--- config.mk ---
export PLATFORM = asap7
export DESIGN_NAME = wb_commit_queue
export DESIGN_NICKNAME = d
export VERILOG_FILES = /design/src/rtl/wb_pkg.sv /design/src/rtl/wb_fifo.sv /design/src/rtl/wb_commit_queue.sv
export SDC_FILE = /design/constraint.sdc
export NUM_CORES = 1
export LEC_CHECK = 0
export ABC_CLOCK_PERIOD_IN_PS = 670
export BUFFER_PORTS_ARGS = -buffer_cell BUFx2_ASAP7_75t_R
export CORE_MARGIN = 0.5
export CORE_UTILIZATION = 34
export CORNER = WC
export CTS_CLUSTER_SIZE = 28
export DETAILED_ROUTE_END_ITERATION = 16
export PLACE_DENSITY_LB_ADDON = 0.15
export REMOVE_ABC_BUFFERS = 1
export SKIP_CTS_REPAIR_TIMING = 1
export SLEW_MARGIN = 40
export SYNTH_ARGS = -nofsm -noshare
export SYNTH_HDL_FRONTEND = slang
export SYNTH_SLANG_ARGS = --single-unit
--- constraint.sdc ---
# times in ps, capacitances in fF
create_clock -name clk -period 670 [get_ports clk]
set_clock_uncertainty 10 [all_clocks]
set_input_delay 134 -clock clk [delete_from_list [all_inputs] [get_ports clk]]
set_output_delay 134 -clock clk [all_outputs]
set_load 1 [all_outputs]
--- src/rtl/wb_pkg.sv ---
// Shared opcode constants, queue-entry layout and decode helpers for the
// write-back commit queue.
package wb_pkg;

    localparam int WB_DATA_W = 32;
    localparam int WB_REG_AW = 5;

    localparam logic [5:0] OP_LOAD    = 6'b010001;
    localparam logic [5:0] OP_BR      = 6'b100000;
    localparam logic [5:0] OP_JMP     = 6'b100001;
    localparam logic [1:0] OP_CLS_ALU = 2'b00;

    typedef struct packed {
        logic [5:0]           op;
        logic                 ife;
        logic [WB_REG_AW-1:0] rd;
        logic [WB_DATA_W-1:0] data;
    } entry_t;

    function automatic logic is_reg_op(input logic [5:0] op);
        return (op[5:4] == OP_CLS_ALU) || (op == OP_LOAD);
    endfunction

    function automatic logic is_redirect(input logic [5:0] op,
                                         input logic       ife);
        return ((op == OP_BR) && ife) || (op == OP_JMP);
    endfunction

endpackage

--- src/rtl/wb_fifo.sv ---
// DEPTH-entry in-order queue with push, pop and a clear that wins over both.
// WB_BYPASS_EN exposes all slots in age order (index 0 = head).
module wb_fifo #(
    parameter int  DEPTH = 2,
    parameter type T     = logic [7:0],
    localparam int PW    = (DEPTH > 1) ? $clog2(DEPTH) : 1,
    localparam int CW    = $clog2(DEPTH + 1)
) (
    input  logic          clk,
    input  logic          rst_n,
    input  logic          push,
    input  T              push_data,
    input  logic          pop,
    input  logic          clear,
    output T              head,
    output logic [CW-1:0] count
`ifdef WB_BYPASS_EN
    ,
    output T              ordered_o [DEPTH]
`endif
);

    T              mem_q [DEPTH];
    T              mem_d [DEPTH];
    logic [PW-1:0] wr_q, wr_d;
    logic [PW-1:0] rd_q, rd_d;
    logic [CW-1:0] cnt_q, cnt_d;

    function automatic logic [PW-1:0] nxt(input logic [PW-1:0] p);
        return (p == PW'(DEPTH - 1)) ? '0 : p + 1'b1;
    endfunction

    always_comb begin
        mem_d = mem_q;
        wr_d  = wr_q;
        rd_d  = rd_q;
        cnt_d = cnt_q;
        if (clear) begin
            wr_d  = '0;
            rd_d  = '0;
            cnt_d = '0;
        end else begin
            if (push) begin
                mem_d[wr_q] = push_data;
                wr_d        = nxt(wr_q);
            end
            if (pop) begin
                rd_d = nxt(rd_q);
            end
            cnt_d = cnt_q + CW'(push) - CW'(pop);
        end
    end

    always_ff @(posedge clk or negedge rst_n) begin
        if (!rst_n) begin
            mem_q <= '{default: '0};
            wr_q  <= '0;
            rd_q  <= '0;
            cnt_q <= '0;
        end else begin
            mem_q <= mem_d;
            wr_q  <= wr_d;
            rd_q  <= rd_d;
            cnt_q <= cnt_d;
        end
    end

    assign head  = mem_q[rd_q];
    assign count = cnt_q;

`ifdef WB_BYPASS_EN
    always_comb begin
        int idx;
        for (int i = 0; i < DEPTH; i++) begin
            idx = int'(rd_q) + i;
            if (idx >= DEPTH) idx = idx - DEPTH;
            ordered_o[i] = mem_q[PW'(idx)];
        end
    end
`endif

endmodule

--- src/rtl/wb_commit_queue.sv ---
// In-order write-back commit queue: registered RF writes and PC redirects,
// squashes younger entries on redirect. Optional forwarding via WB_BYPASS_EN.
module wb_commit_queue #(
    parameter int DATA_W = 32,
    parameter int REG_AW = 5,
    parameter int DEPTH  = 2
) (
    input  logic              clk,
    input  logic              rst_n,
    input  logic              in_valid,
    output logic              in_ready,
    input  logic [5:0]        in_op,
    input  logic              in_ife,
    input  logic [REG_AW-1:0] in_rd,
    input  logic [DATA_W-1:0] in_data,
    input  logic              wb_stall,
    output logic              reg_we,
    output logic [REG_AW-1:0] reg_waddr,
    output logic [DATA_W-1:0] reg_wdata,
    output logic              pc_we,
    output logic [DATA_W-1:0] pc_wdata,
    output logic [31:0]       retire_cnt
`ifdef WB_BYPASS_EN
    ,
    output logic              byp_valid,
    output logic [REG_AW-1:0] byp_rd,
    output logic [DATA_W-1:0] byp_data
`endif
);

    import wb_pkg::*;

    localparam int CW = $clog2(DEPTH + 1);

    typedef struct packed {
        logic [5:0]        op;
        logic              ife;
        logic [REG_AW-1:0] rd;
        logic [DATA_W-1:0] data;
    } q_entry_t;

    q_entry_t      push_ent;
    q_entry_t      head;
    logic [CW-1:0] count;
    logic          push, pop, squash;

    logic              reg_we_q, reg_we_d;
    logic [REG_AW-1:0] reg_waddr_q, reg_waddr_d;
    logic [DATA_W-1:0] reg_wdata_q, reg_wdata_d;
    logic              pc_we_q, pc_we_d;
    logic [DATA_W-1:0] pc_wdata_q, pc_wdata_d;
    logic [31:0]       retire_cnt_q, retire_cnt_d;

`ifdef WB_BYPASS_EN
    q_entry_t ordered [DEPTH];
`endif

    wb_fifo #(
        .DEPTH (DEPTH),
        .T     (q_entry_t)
    ) u_fifo (
        .clk       (clk),
        .rst_n     (rst_n),
        .push      (push),
        .push_data (push_ent),
        .pop       (pop),
        .clear     (squash),
        .head      (head),
        .count     (count)
`ifdef WB_BYPASS_EN
        ,
        .ordered_o (ordered)
`endif
    );

    // Ready looks only at the registered count: no pass-through when full.
    always_comb begin
        push_ent = '{op: in_op, ife: in_ife, rd: in_rd, data: in_data};
        in_ready = (count < CW'(DEPTH));
        push     = in_valid && in_ready;
        pop      = (count != '0) && !wb_stall;
        squash   = pop && is_redirect(head.op, head.ife);
    end

    always_comb begin
        reg_we_d     = 1'b0;
        pc_we_d      = 1'b0;
        reg_waddr_d  = reg_waddr_q;
        reg_wdata_d  = reg_wdata_q;
        pc_wdata_d   = pc_wdata_q;
        retire_cnt_d = retire_cnt_q;
        if (pop) begin
            reg_we_d     = is_reg_op(head.op) && (head.rd != '0);
            pc_we_d      = is_redirect(head.op, head.ife);
            reg_waddr_d  = head.rd;
            reg_wdata_d  = head.data;
            pc_wdata_d   = head.data;
            retire_cnt_d = retire_cnt_q + 32'd1;
        end
    end

    always_ff @(posedge clk or negedge rst_n) begin
        if (!rst_n) begin
            reg_we_q     <= 1'b0;
            reg_waddr_q  <= '0;
            reg_wdata_q  <= '0;
            pc_we_q      <= 1'b0;
            pc_wdata_q   <= '0;
            retire_cnt_q <= '0;
        end else begin
            reg_we_q     <= reg_we_d;
            reg_waddr_q  <= reg_waddr_d;
            reg_wdata_q  <= reg_wdata_d;
            pc_we_q      <= pc_we_d;
            pc_wdata_q   <= pc_wdata_d;
            retire_cnt_q <= retire_cnt_d;
        end
    end

    assign reg_we     = reg_we_q;
    assign reg_waddr  = reg_waddr_q;
    assign reg_wdata  = reg_wdata_q;
    assign pc_we      = pc_we_q;
    assign pc_wdata   = pc_wdata_q;
    assign retire_cnt = retire_cnt_q;

`ifdef WB_BYPASS_EN
    // Youngest matching entry wins, so scan from head and keep the last hit.
    always_comb begin
        byp_valid = 1'b0;
        byp_rd    = '0;
        byp_data  = '0;
        for (int i = 0; i < DEPTH; i++) begin
            if ((CW'(i) < count) && is_reg_op(ordered[i].op)
                && (ordered[i].rd != '0)) begin
                byp_valid = 1'b1;
                byp_rd    = ordered[i].rd;
                byp_data  = ordered[i].data;
            end
        end
    end
`endif

endmodule

==> results of run 1 <==
## cells by family after synthesis
family                    after synthesis  synth area share
AOI/OAI and AO/OA                     189             0.165
xor gates and xnor gates               20            0.0287
buffers and inverters                 244             0.115
DFF                                   163             0.540
other                                   1          0.000382
and+or+nand+nor                       192             0.151
## metrics by stage
| step | total power [mW] | std cells |
|---|---|---|
| after floorplan | 0.738 | 891 |
| after global placement | 0.849 | 1196 |
| after detailed placement | 0.851 | 1196 |
| after CTS | 1.04 | 1226 |
| after global routing | 1.08 | 1231 |
| final | 1.04 | 1231 |
## per-layer routing
layer | vias up | share of wire
M7 | - | 0
M6 | 0 | 0
M5 | 0 | 0.029
M4 | 94 | 0.068
M3 | 364 | 0.47
M2 | 4487 | 0.44
M1 | 2964 | -
## power by group through the flow
stage | sequential, mW | combinational, mW | clock [mW]
after floorplan | 0.428 | 0.310 | 0
after global placement | 0.420 | 0.429 | 0
after detailed placement | 0.421 | 0.431 | 0
after CTS | 0.416 | 0.432 | 0.193
after global routing | 0.421 | 0.463 | 0.200
final | 0.416 | 0.435 | 0.189
## path summary, 6_finish.rpt
kind | slack (ps) | end | cells after the start
min reg2reg | 88 | retire_cnt[13] | 1
max in group asynchronous | 441 | u_fifo.mem_q[31] | 4
min in group clk | 36 | u_fifo.mem_q[82] | 2
max reg2reg | 91 | u_fifo.mem_q[21] | 7
min | 29 | retire_cnt[29] | 2
max | 91 | u_fifo.mem_q[21] | 7
## flip-flops by register name (all words and copies together), names as in the netlist
register	cells
u_fifo.mem_q	88
pc_wdata	32
retire_cnt	32
reg_waddr	5
u_fifo.count	2
pc_we	1
reg_we	1
u_fifo.rd_q	1
u_fifo.wr_q	1
## layout make-up
type	count	area (sq um)	area share
clock buffer	23	4.20	0.0303
tap	134	3.91	0.0282
timing repair buffer	176	14.1	0.102
clock inverter	7	0.583	0.00421
sequential	163	61.8	0.446
inverter	164	7.19	0.0519
multi-input combinational	401	39.5	0.285
tie	163	7.13	0.0515
## cell usage in the layout (no fill, tap or decap), drive strengths merged, types with 10 or more instances in the layout
cell | Yosys | final
AND3 | 47 | 47
AO21 | 87 | 87
OA211 | 38 | 38
NAND2 | 43 | 43
OR3 | 59 | 59
OA21 | 50 | 50
INV | 164 | 171
OR4 | 16 | 16
DFFASRHQN | 163 | 163
XNOR2 | 20 | 20
BUF | 80 | 199
TIEHI | 1 | 163
AND2 | 10 | 10
## critical path, delay by kind of cell (launching register included)
kind | cells | cell delay [ps]
buffers and inverters | 3 | 182
flip-flops | 1 | 139
AND/OR/NAND/NOR | 2 | 104
AO/OA/AOI/OAI | 2 | 120
==> metrics.txt, run 1 <==
detailed-route wire length between 2000 and 3000 um; RSZ-0062 raised after global routing false; share of post-route cells with drive strength above 1 0.303; Final Hold Viols 0; Area Overhead vs Synth 20.9%; pre-CTS WS ~93 ps; CTS sink cnt 163; TNS Setup 0 ps; port bufs about 150; fin crit share 0.863; DIE WIDTH 19.3 um; Seq cells post-synth 163; Area after DPL 132 sq um; sequential power share 0.400; WL per Instance between 2 and 2.5 um; remaining antenna violation count 0; # fillers approximately 1800; TritonRoute pass-1 iters 3; CTS Root Cell BUFx4; M3 usage 0.166; P_sw between 300 and 400 uW; CP max stage delay between 100 and 150 ps; min Tclk post-route around 580 ps; H-tree depth 4; ys flop type DFFASRHQNx1; Core Util, Final 0.418; Final Worst Setup Slack ~91 ps; syn avg cell area around 0.14 sq um; full die area ~370 sq um; Critical Path Start Type register; f_max 1730 MHz; M2 usage 0.208; clock buffer depth 2; Worst slew margin 0.521; status finished clean; Slew @ Worst Pin between 150 and 200 ps; Pleak 1240 nW; Post-Syn Area 114 sq um; Max FO, Critical Path 28; Worst-path clk slew approximately 23 ps; drc violations 0; GRT Util Overall 0.0847; Nets between 1000 and 1500; endpoints failing setup 0; WP data arrival between 600 and 700 ps; M4 routed WL roughly 170 um; synth unique cells 27; Initial Utilization 0.346; clock share of power 0.182; largest net degree at the start of global routing 76; Synth warnings 1; Critical Path RT 774 ps; grt total ovfl 0; Site Rows 67; ranking of synthesized cells by area DFFASRHQNx1, AO21x1, INVx1; CP max-delay cell DFFASRHQNx1; Gate power share 0.418; source of the worst register-to-register timing path u_fifo.rd_q; Slew Viols, Final 0; internal cell power 695 uW; max cap viols 0; global-route wire length before repair 3910 um; WL M2 around 1100 um; ANT cells 0; # IOs between 150 and 200; vias in the first global route between 7000 and 8000; sequential share of the synthesized area 0.540; post-DP HPWL between 1500 and 2000 um; WS Path Type register to register; VDD IR max 0.00184 V; Placer Congestion roughly 0.54; Vias/cell between 6 and 7; Hold Crit Class primary input to async pin; commonest cells in the netlist INVx1, DFFASRHQNx1, AO21x1; DR iter-0 viols 220; CTS tree done; top-count cell post-synth INVx1; CTS Buf Count 17; Die H ~19 um; crit path cell chain INVx1 > OR4x1 > AO211x2 > INVx2 > NOR2x1 > BUFx3 > OA21x2; worst skew pair latency about 130 ps; fin area 138 sq um; switching portion of total power 0.331; Yosys top cell by area DFFASRHQNx1; Most Crowded Layer GR M2; share of the synthesized area in the top cell type 0.540; Pwr Density ~7500 nW/um^2; critical path launch point u_fifo.rd_q; endpoint type of the worst setup path register; hold_ws 28.8 ps; GRT M4 Usage 0.0208; DR WL M3 approximately 1200 um; FFs w/ async S/R, synth 1.00; cells after synthesis about 800; vias between 7000 and 8000; core box area around 330 sq um
No activity file was read; power rests on OpenSTA's default activity.
==> inputs of run 2 (changes only) <==
ABC_AREA = 1   (was unset)
==> run 2 against run 1 <==
  * Worst hold slack got worse by 2.3 ps
  * Clock-buffer cell count up 1
  * Wire length is 5.9% higher
  * Final cell count rose by 17%
  * Maximum frequency is 1.7% higher
  * Combinational power grew 32%
  * Die area increased by 21%
  * Global-route usage shrank 1.0 points
  * Clock power increased by 8%
  * Largest cell class is now multi-input gates
==> metrics.txt, run 2 <==
status finished clean (unchanged); grt total ovfl 0 (unchanged); detailed-route wire length 2680 um (was 2530 um); final non-filler cell total 1442 (was 1231); VDD IR max 0.00265 V (was 0.00184 V); DIE WIDTH 21.2 um (was 19.3 um); vias 8832 (was 7909); Max FO, Critical Path 24 (was 28); source of the worst register-to-register timing path u_fifo.rd_q (unchanged); Post-Syn Area 139 sq um (was 114 sq um); Pwr Density 7160 nW/um^2 (was 7510 nW/um^2); top-count cell post-synth INVx1 (unchanged); Top Layer Used M5 (unchanged); most common cell after layout, fill and taps aside INVx1 (was BUFx2); fin crit share 0.849 (was 0.863); ys flop type DFFASRHQNx1 (unchanged); Area Overhead vs Synth 17.5% (was 20.9%); Die H 21.2 um (was 19.3 um); Initial Utilization 0.345 (was 0.346); vias in the first global route 8602 (was 7324); Yosys top cell by area DFFASRHQNx1 (unchanged); CTS tree done (unchanged); crit path cell chain INVx1 > NAND2x1 > NOR2x1 > NOR2x1 > NOR2x1 > AOI21x1 > BUFx3 > NAND3x1 > NAND2x1 (was INVx1 > OR4x1 > AO211x2 > INVx2 > NOR2x1 > BUFx3 > OA21x2); commonest non-fill, non-tap cells in the layout INVx1, DFFASRHQNx1, TIEHIx1 (was BUFx2, INVx1, DFFASRHQNx1, TIEHIx1, AO21x1); drc violations 0 (unchanged); remaining antenna violation count 0 (unchanged); DR WL M3 1370 um (was 1180 um); share of the synthesized area in the top cell type 0.443 (was 0.540); WL M2 1110 um (was 1100 um); Synth warnings 1 (unchanged); ranking of synthesized cells by area DFFASRHQNx1, NAND3x1, NAND2x1 (was DFFASRHQNx1, AO21x1, INVx1); R2R Setup Slk 101 ps (was 91 ps); WL per Instance 1.86 um (was 2.05 um); GRT Util Overall 0.0745 (was 0.0847); M4 routed WL 130 um (was 172 um); CTS Root Cell BUFx4 (unchanged); clock buffer depth 2 (unchanged); Nets 1329 (was 1134); f_max 1760 MHz (was 1730 MHz); Final Worst Setup Slack 101 ps (was 91.5 ps); max cap viols 0 (unchanged); post-DP HPWL 1820 um (was 1680 um); worst skew pair latency 127 ps (was 126 ps); Critical Path Start Type register (unchanged); endpoints failing setup 0 (unchanged); Final Hold Viols 0 (unchanged); Area after DPL 157 sq um (was 132 sq um); DR iter-0 viols 155 (was 220); Biggest register u_fifo.mem_q (unchanged); r2r endpoint u_fifo.mem_q[54] (was u_fifo.mem_q[21]); # IOs 152 (unchanged); number of flip-flops in the largest register 88 (unchanged); sequential share of the synthesized area 0.443 (was 0.540); cells after synthesis 1009 (was 809); r2r worst-path depth 9 (was 7); Placer Congestion 0.521 (was 0.541); Worst slew margin 0.442 (was 0.521); hold_ws 26.5 ps (was 28.8 ps); FFs w/ async S/R, synth 1.00 (unchanged); min Tclk post-route 569 ps (was 579 ps); core box area 404 sq um (was 331 sq um); WP data arrival 652 ps (was 682 ps); CP max stage delay 134 ps (was 139 ps); endpoint type of the worst setup path register (unchanged); Critical Path RT 753 ps (was 774 ps); most used cell, CP NOR2x1; TritonRoute pass-1 iters 3 (unchanged); global-route wire length before repair 4320 um (was 3910 um); placed cells 1402 (was 1196); Hold Crit Class primary input to async pin (unchanged); largest net degree at the start of global routing 73 (was 76); WS Path Type register to register (unchanged); port bufs 151 (unchanged); CTS sink cnt 163 (unchanged); RSZ-0062 raised after global routing false (unchanged); fin area 164 sq um (was 138 sq um); full die area 451 sq um (was 374 sq um); Slew @ Worst Pin 179 ps (was 153 ps); Core Util, Final 0.406 (was 0.418); Pleak 1410 nW (was 1240 nW); synth unique cells 22 (was 27); CTS Buf Count 17 (unchanged); commonest cells in the netlist INVx1, DFFASRHQNx1, NAND2x1 (was INVx1, DFFASRHQNx1, AO21x1); Slew Viols, Final 0 (unchanged); pre-CTS WS 103 ps (was 93.0 ps); Vias/cell 6.12 (was 6.42); Site Rows 74 (was 67); ANT cells 0 (unchanged); syn avg cell area 0.138 sq um (was 0.142 sq um); share of post-route cells with drive strength above 1 0.196 (was 0.303); CP max-delay cell DFFASRHQNx1 (unchanged); Worst-path clk slew 24 ps (was 23 ps); H-tree depth 4 (unchanged); Seq cells post-synth 163 (unchanged)
run 2: changes by cell type in the layout (fill, tap and decap cells not counted), sizes merged, moves of 16 or more:
cell / change
OAI21: +89
XNOR2: -20
OR3: -58
NAND3: +94
OA211: -38
NAND2: +84
AND3: -36
XOR2: +16
NOR2: +113
OA21: -41
OR4: -16
run 2: layout make-up:
class / instances / area [sq um]
clock buffers: 24 / 4.51
clock inverters: 8 / 0.773
fillers: 2124 / 240
inverters: 175 / 7.71
multi-input cells: 581 / 62.6
flip-flops and latches: 163 / 61.8
well taps: 148 / 4.32
tie cells: 163 / 7.13
repair buffers: 180 / 14.9
run 2: cells by family after synthesis:
logic type	Yosys count	share of synthesized area
other	1	0.000314
AOI/OAI and AO/OA	192	0.145
and+or+nand+nor	373	0.285
DFF	163	0.443
buffers and inverters	264	0.108
xor gates and xnor gates	16	0.0184
run 2: worst max-delay path, delay by kind of cell (launching register included):
family	cells	cell delay [ps]
buffers and inverters	2	164
AND/OR/NAND/NOR	6	173
AO/OA/AOI/OAI	1	41
flip-flops	1	134
run 2: worst max path at each step:
stage          slack [ps]                to  cells past startpoint         from
2_1_floorplan       -1302       u_fifo.wr_q                      3  u_fifo.wr_q
5_1_grt                77  u_fifo.mem_q[33]                      9  u_fifo.rd_q
3_5_place_dp          103  u_fifo.mem_q[70]                      8  u_fifo.rd_q
4_1_cts                99  u_fifo.mem_q[70]                      8  u_fifo.rd_q
6_report              101  u_fifo.mem_q[54]                      9  u_fifo.rd_q
3_3_place_gp          112      pc_wdata[19]                      5  u_fifo.rd_q
run 2: per-layer routing:
metal,up-vias,track usage
M7,-,0
M6,0,0
M5,0,0.0192
M4,92,0.0199
M3,297,0.155
M2,4983,0.169
M1,3460,-
run 2: power by group:
part	internal [mW]	switching, mW
sequential	0.338	0.0555
clock	0.113	0.0905
combinational	0.229	0.345
total	0.680	0.491
run 2: stage by stage:
step                      total power [mW]  TNS, ps
after floorplan                      0.858  -122175
after global placement               0.965        0
after detailed placement             0.968        0
after CTS                             1.17        0
after global routing                  1.23        0
final                                 1.17        0
==> inputs of run 3 (changes only) <==
ABC_CLOCK_PERIOD_IN_PS = 550   (was 670)
clock period = 550 ps   (was 670 ps; I/O delays follow)
==> run 3 against run 2 <==
  * Clock power rose by 24%
  * Clock-buffer cell count rose by 3
  * Core utilization rose by 0.30 points
  * Critical path depth rose by 1
  * Highest routed layer unchanged
  * Worst hold slack got worse by 14 ps
  * Combinational power rose by 22%
  * Die area did not move
  * Cell area rose by 0.74%
  * Critical endpoint is now u_fifo.mem_q[18]
==> metrics.txt, run 3 (synthesized netlist as in run 2, its figures left out) <==
# IOs 152 (unchanged); multi-input logic area 62.6 sq um (unchanged); Critical Path Start Type register (unchanged); RSZ-0062 raised after global routing false (unchanged); critical path launch point u_fifo.rd_q (unchanged); Initial Utilization 0.345 (unchanged); GRT Util Overall 0.0745 (about the same); placed cells 1417 (was 1402); detailed-route wire length 2670 um (was 2680 um); CTS Root Cell BUFx4 (unchanged); TNS Setup 0 ps (unchanged); commonest non-fill, non-tap cells in the layout INVx1, BUFx2, DFFASRHQNx1, TIEHIx1, NAND2x1 (was INVx1, DFFASRHQNx1, TIEHIx1); register area 61.8 sq um (unchanged); TritonRoute pass-1 iters 3 (unchanged); Site Rows 74 (unchanged); Slew Viols, Final 0 (unchanged); remaining antenna violation count 0 (unchanged); number of flip-flops in the largest register 88 (unchanged); crit path cell chain BUFx2 > NAND2x1 > OAI21x1 > NAND2x1 > NOR2x1 > AOI21x1 > BUFx6f > BUFx6f > NAND3x1 > NAND2x1 (was INVx1 > NAND2x1 > NOR2x1 > NOR2x1 > NOR2x1 > AOI21x1 > BUFx3 > NAND3x1 > NAND2x1); most used cell, CP NAND2x1 (was NOR2x1); vias 8807 (was 8832); most common cell after layout, fill and taps aside INVx1 (unchanged); CP max stage delay 101 ps (was 134 ps); P_sw 591 uW (was 491 uW); Core Util, Final 0.409 (was 0.406); DR iter-0 viols 143 (was 155); CTS Buf Count 17 (unchanged); vias in the first global route 8505 (was 8602); Nets 1340 (was 1329); share of post-route cells with drive strength above 1 0.203 (was 0.196); Gate power share 0.490 (about the same); H-tree depth 4 (unchanged); Placer Congestion 0.521 (about the same); Hold Crit Class primary input to register (was primary input to async pin); clock share of power 0.176 (was 0.174); endpoints failing setup 0 (unchanged); Slew @ Worst Pin 177 ps (was 179 ps); ANT cells 0 (unchanged); # fillers 2153 (was 2124); clock buffer depth 2 (unchanged); Biggest register u_fifo.mem_q (unchanged); Pleak 1430 nW (was 1410 nW); WS Path Type register to register (unchanged); largest net degree at the start of global routing 73 (unchanged); hold path start in_op[1]; f_max 2000 MHz (was 1760 MHz); post-DP HPWL 1920 um (was 1820 um); status finished clean (unchanged); WL per Instance 1.83 um (was 1.86 um); fin crit share 0.911 (was 0.849); internal cell power 841 uW (was 680 uW); port bufs 151 (unchanged); grt total ovfl 0 (unchanged); full die area 451 sq um (unchanged); CP max-delay cell DFFASRHQNx1 (unchanged); core box area 404 sq um (unchanged); min Tclk post-route 501 ps (was 569 ps); Worst-path clk slew 24 ps (about the same); Pwr Density 8700 nW/um^2 (was 7160 nW/um^2); Critical Path RT 634 ps (was 753 ps); WP data arrival 585 ps (was 652 ps); DIE WIDTH 21.2 um (unchanged); max cap viols 0 (unchanged); Die H 21.2 um (unchanged); Worst slew margin 0.447 (was 0.442); CTS sink cnt 163 (unchanged); Vias/cell 6.06 (was 6.12); drc violations 0 (unchanged); switching portion of total power 0.412 (was 0.419); source of the worst register-to-register timing path u_fifo.rd_q (unchanged); sequential power share 0.334 (was 0.336); worst skew pair latency 127 ps (about the same); final non-filler cell total 1453 (was 1442); Final Hold Viols 0 (unchanged); endpoint type of the worst setup path register (unchanged); global-route wire length before repair 4310 um (was 4320 um); CTS tree done (unchanged); VDD IR max 0.00323 V (was 0.00265 V); Max FO, Critical Path 18 (was 24); Area Overhead vs Synth 18.3% (was 17.5%)
run 3: path summary, 6_finish.rpt:
check	depth (start not counted)	end	slack, ps
worst max-delay path	10	u_fifo.mem_q[18]	49
worst min-delay path	3	u_fifo.mem_q[83]	13
worst max register to register	10	u_fifo.mem_q[18]	49
worst min register to register	1	retire_cnt[1]	82
max in group asynchronous	4	u_fifo.mem_q[12]	379
min in group asynchronous	3	retire_cnt[8]	21
run 3: cell type report:
cell class,count,share of cell area
clock buffers,27,0.0303
clock inverters,5,0.00256
inverters,175,0.0467
multi-input cells,581,0.379
flip-flops and latches,163,0.375
well taps,148,0.0262
tie cells,163,0.0432
repair buffers,191,0.0971
run 3: worst max-delay path: cells and delay by family, from the launching register on:
kind	cells	cell delay [ps]
AND/OR/NAND/NOR	5	131
buffers and inverters	3	156
AO/OA/AOI/OAI	2	58
flip-flops	1	101
run 3: per-stage QoR:
stage	hold WS, ps	instance area [sq um]	setup slack (ps)	power [mW]
after floorplan	71.8	139	-1422	1.03
after global routing	0.553	165	21.1	1.51
final	12.7	165	48.9	1.43
after CTS	-8.58	164	46.2	1.45
after detailed placement	85.7	159	51.0	1.20
after global placement	83.4	158	54.0	1.18
run 3: power groups by stage:
| stage | clock network, mW | logic [mW] | registers, mW |
|---|---|---|---|
| 2_1_floorplan | 0 | 0.513 | 0.516 |
| 3_3_place_gp | 0 | 0.698 | 0.486 |
| 3_5_place_dp | 0 | 0.711 | 0.486 |
| 4_1_cts | 0.258 | 0.714 | 0.481 |
| 5_1_grt | 0.268 | 0.750 | 0.487 |
| 6_report | 0.252 | 0.703 | 0.479 |
run 3: layer usage:
| layer | routed length, um | up-vias | part of all wire | GRT usage |
|---|---|---|---|---|
| M1 | - | 3482 | - | - |
| M5 | 71 | 0 | 0.027 | 0.0203 |
| M7 | 0 | - | 0 | 0 |
| M3 | 1350 | 308 | 0.51 | 0.155 |
| M4 | 147 | 91 | 0.055 | 0.0224 |
| M6 | 0 | 0 | 0 | 0 |
| M2 | 1090 | 4926 | 0.41 | 0.167 |
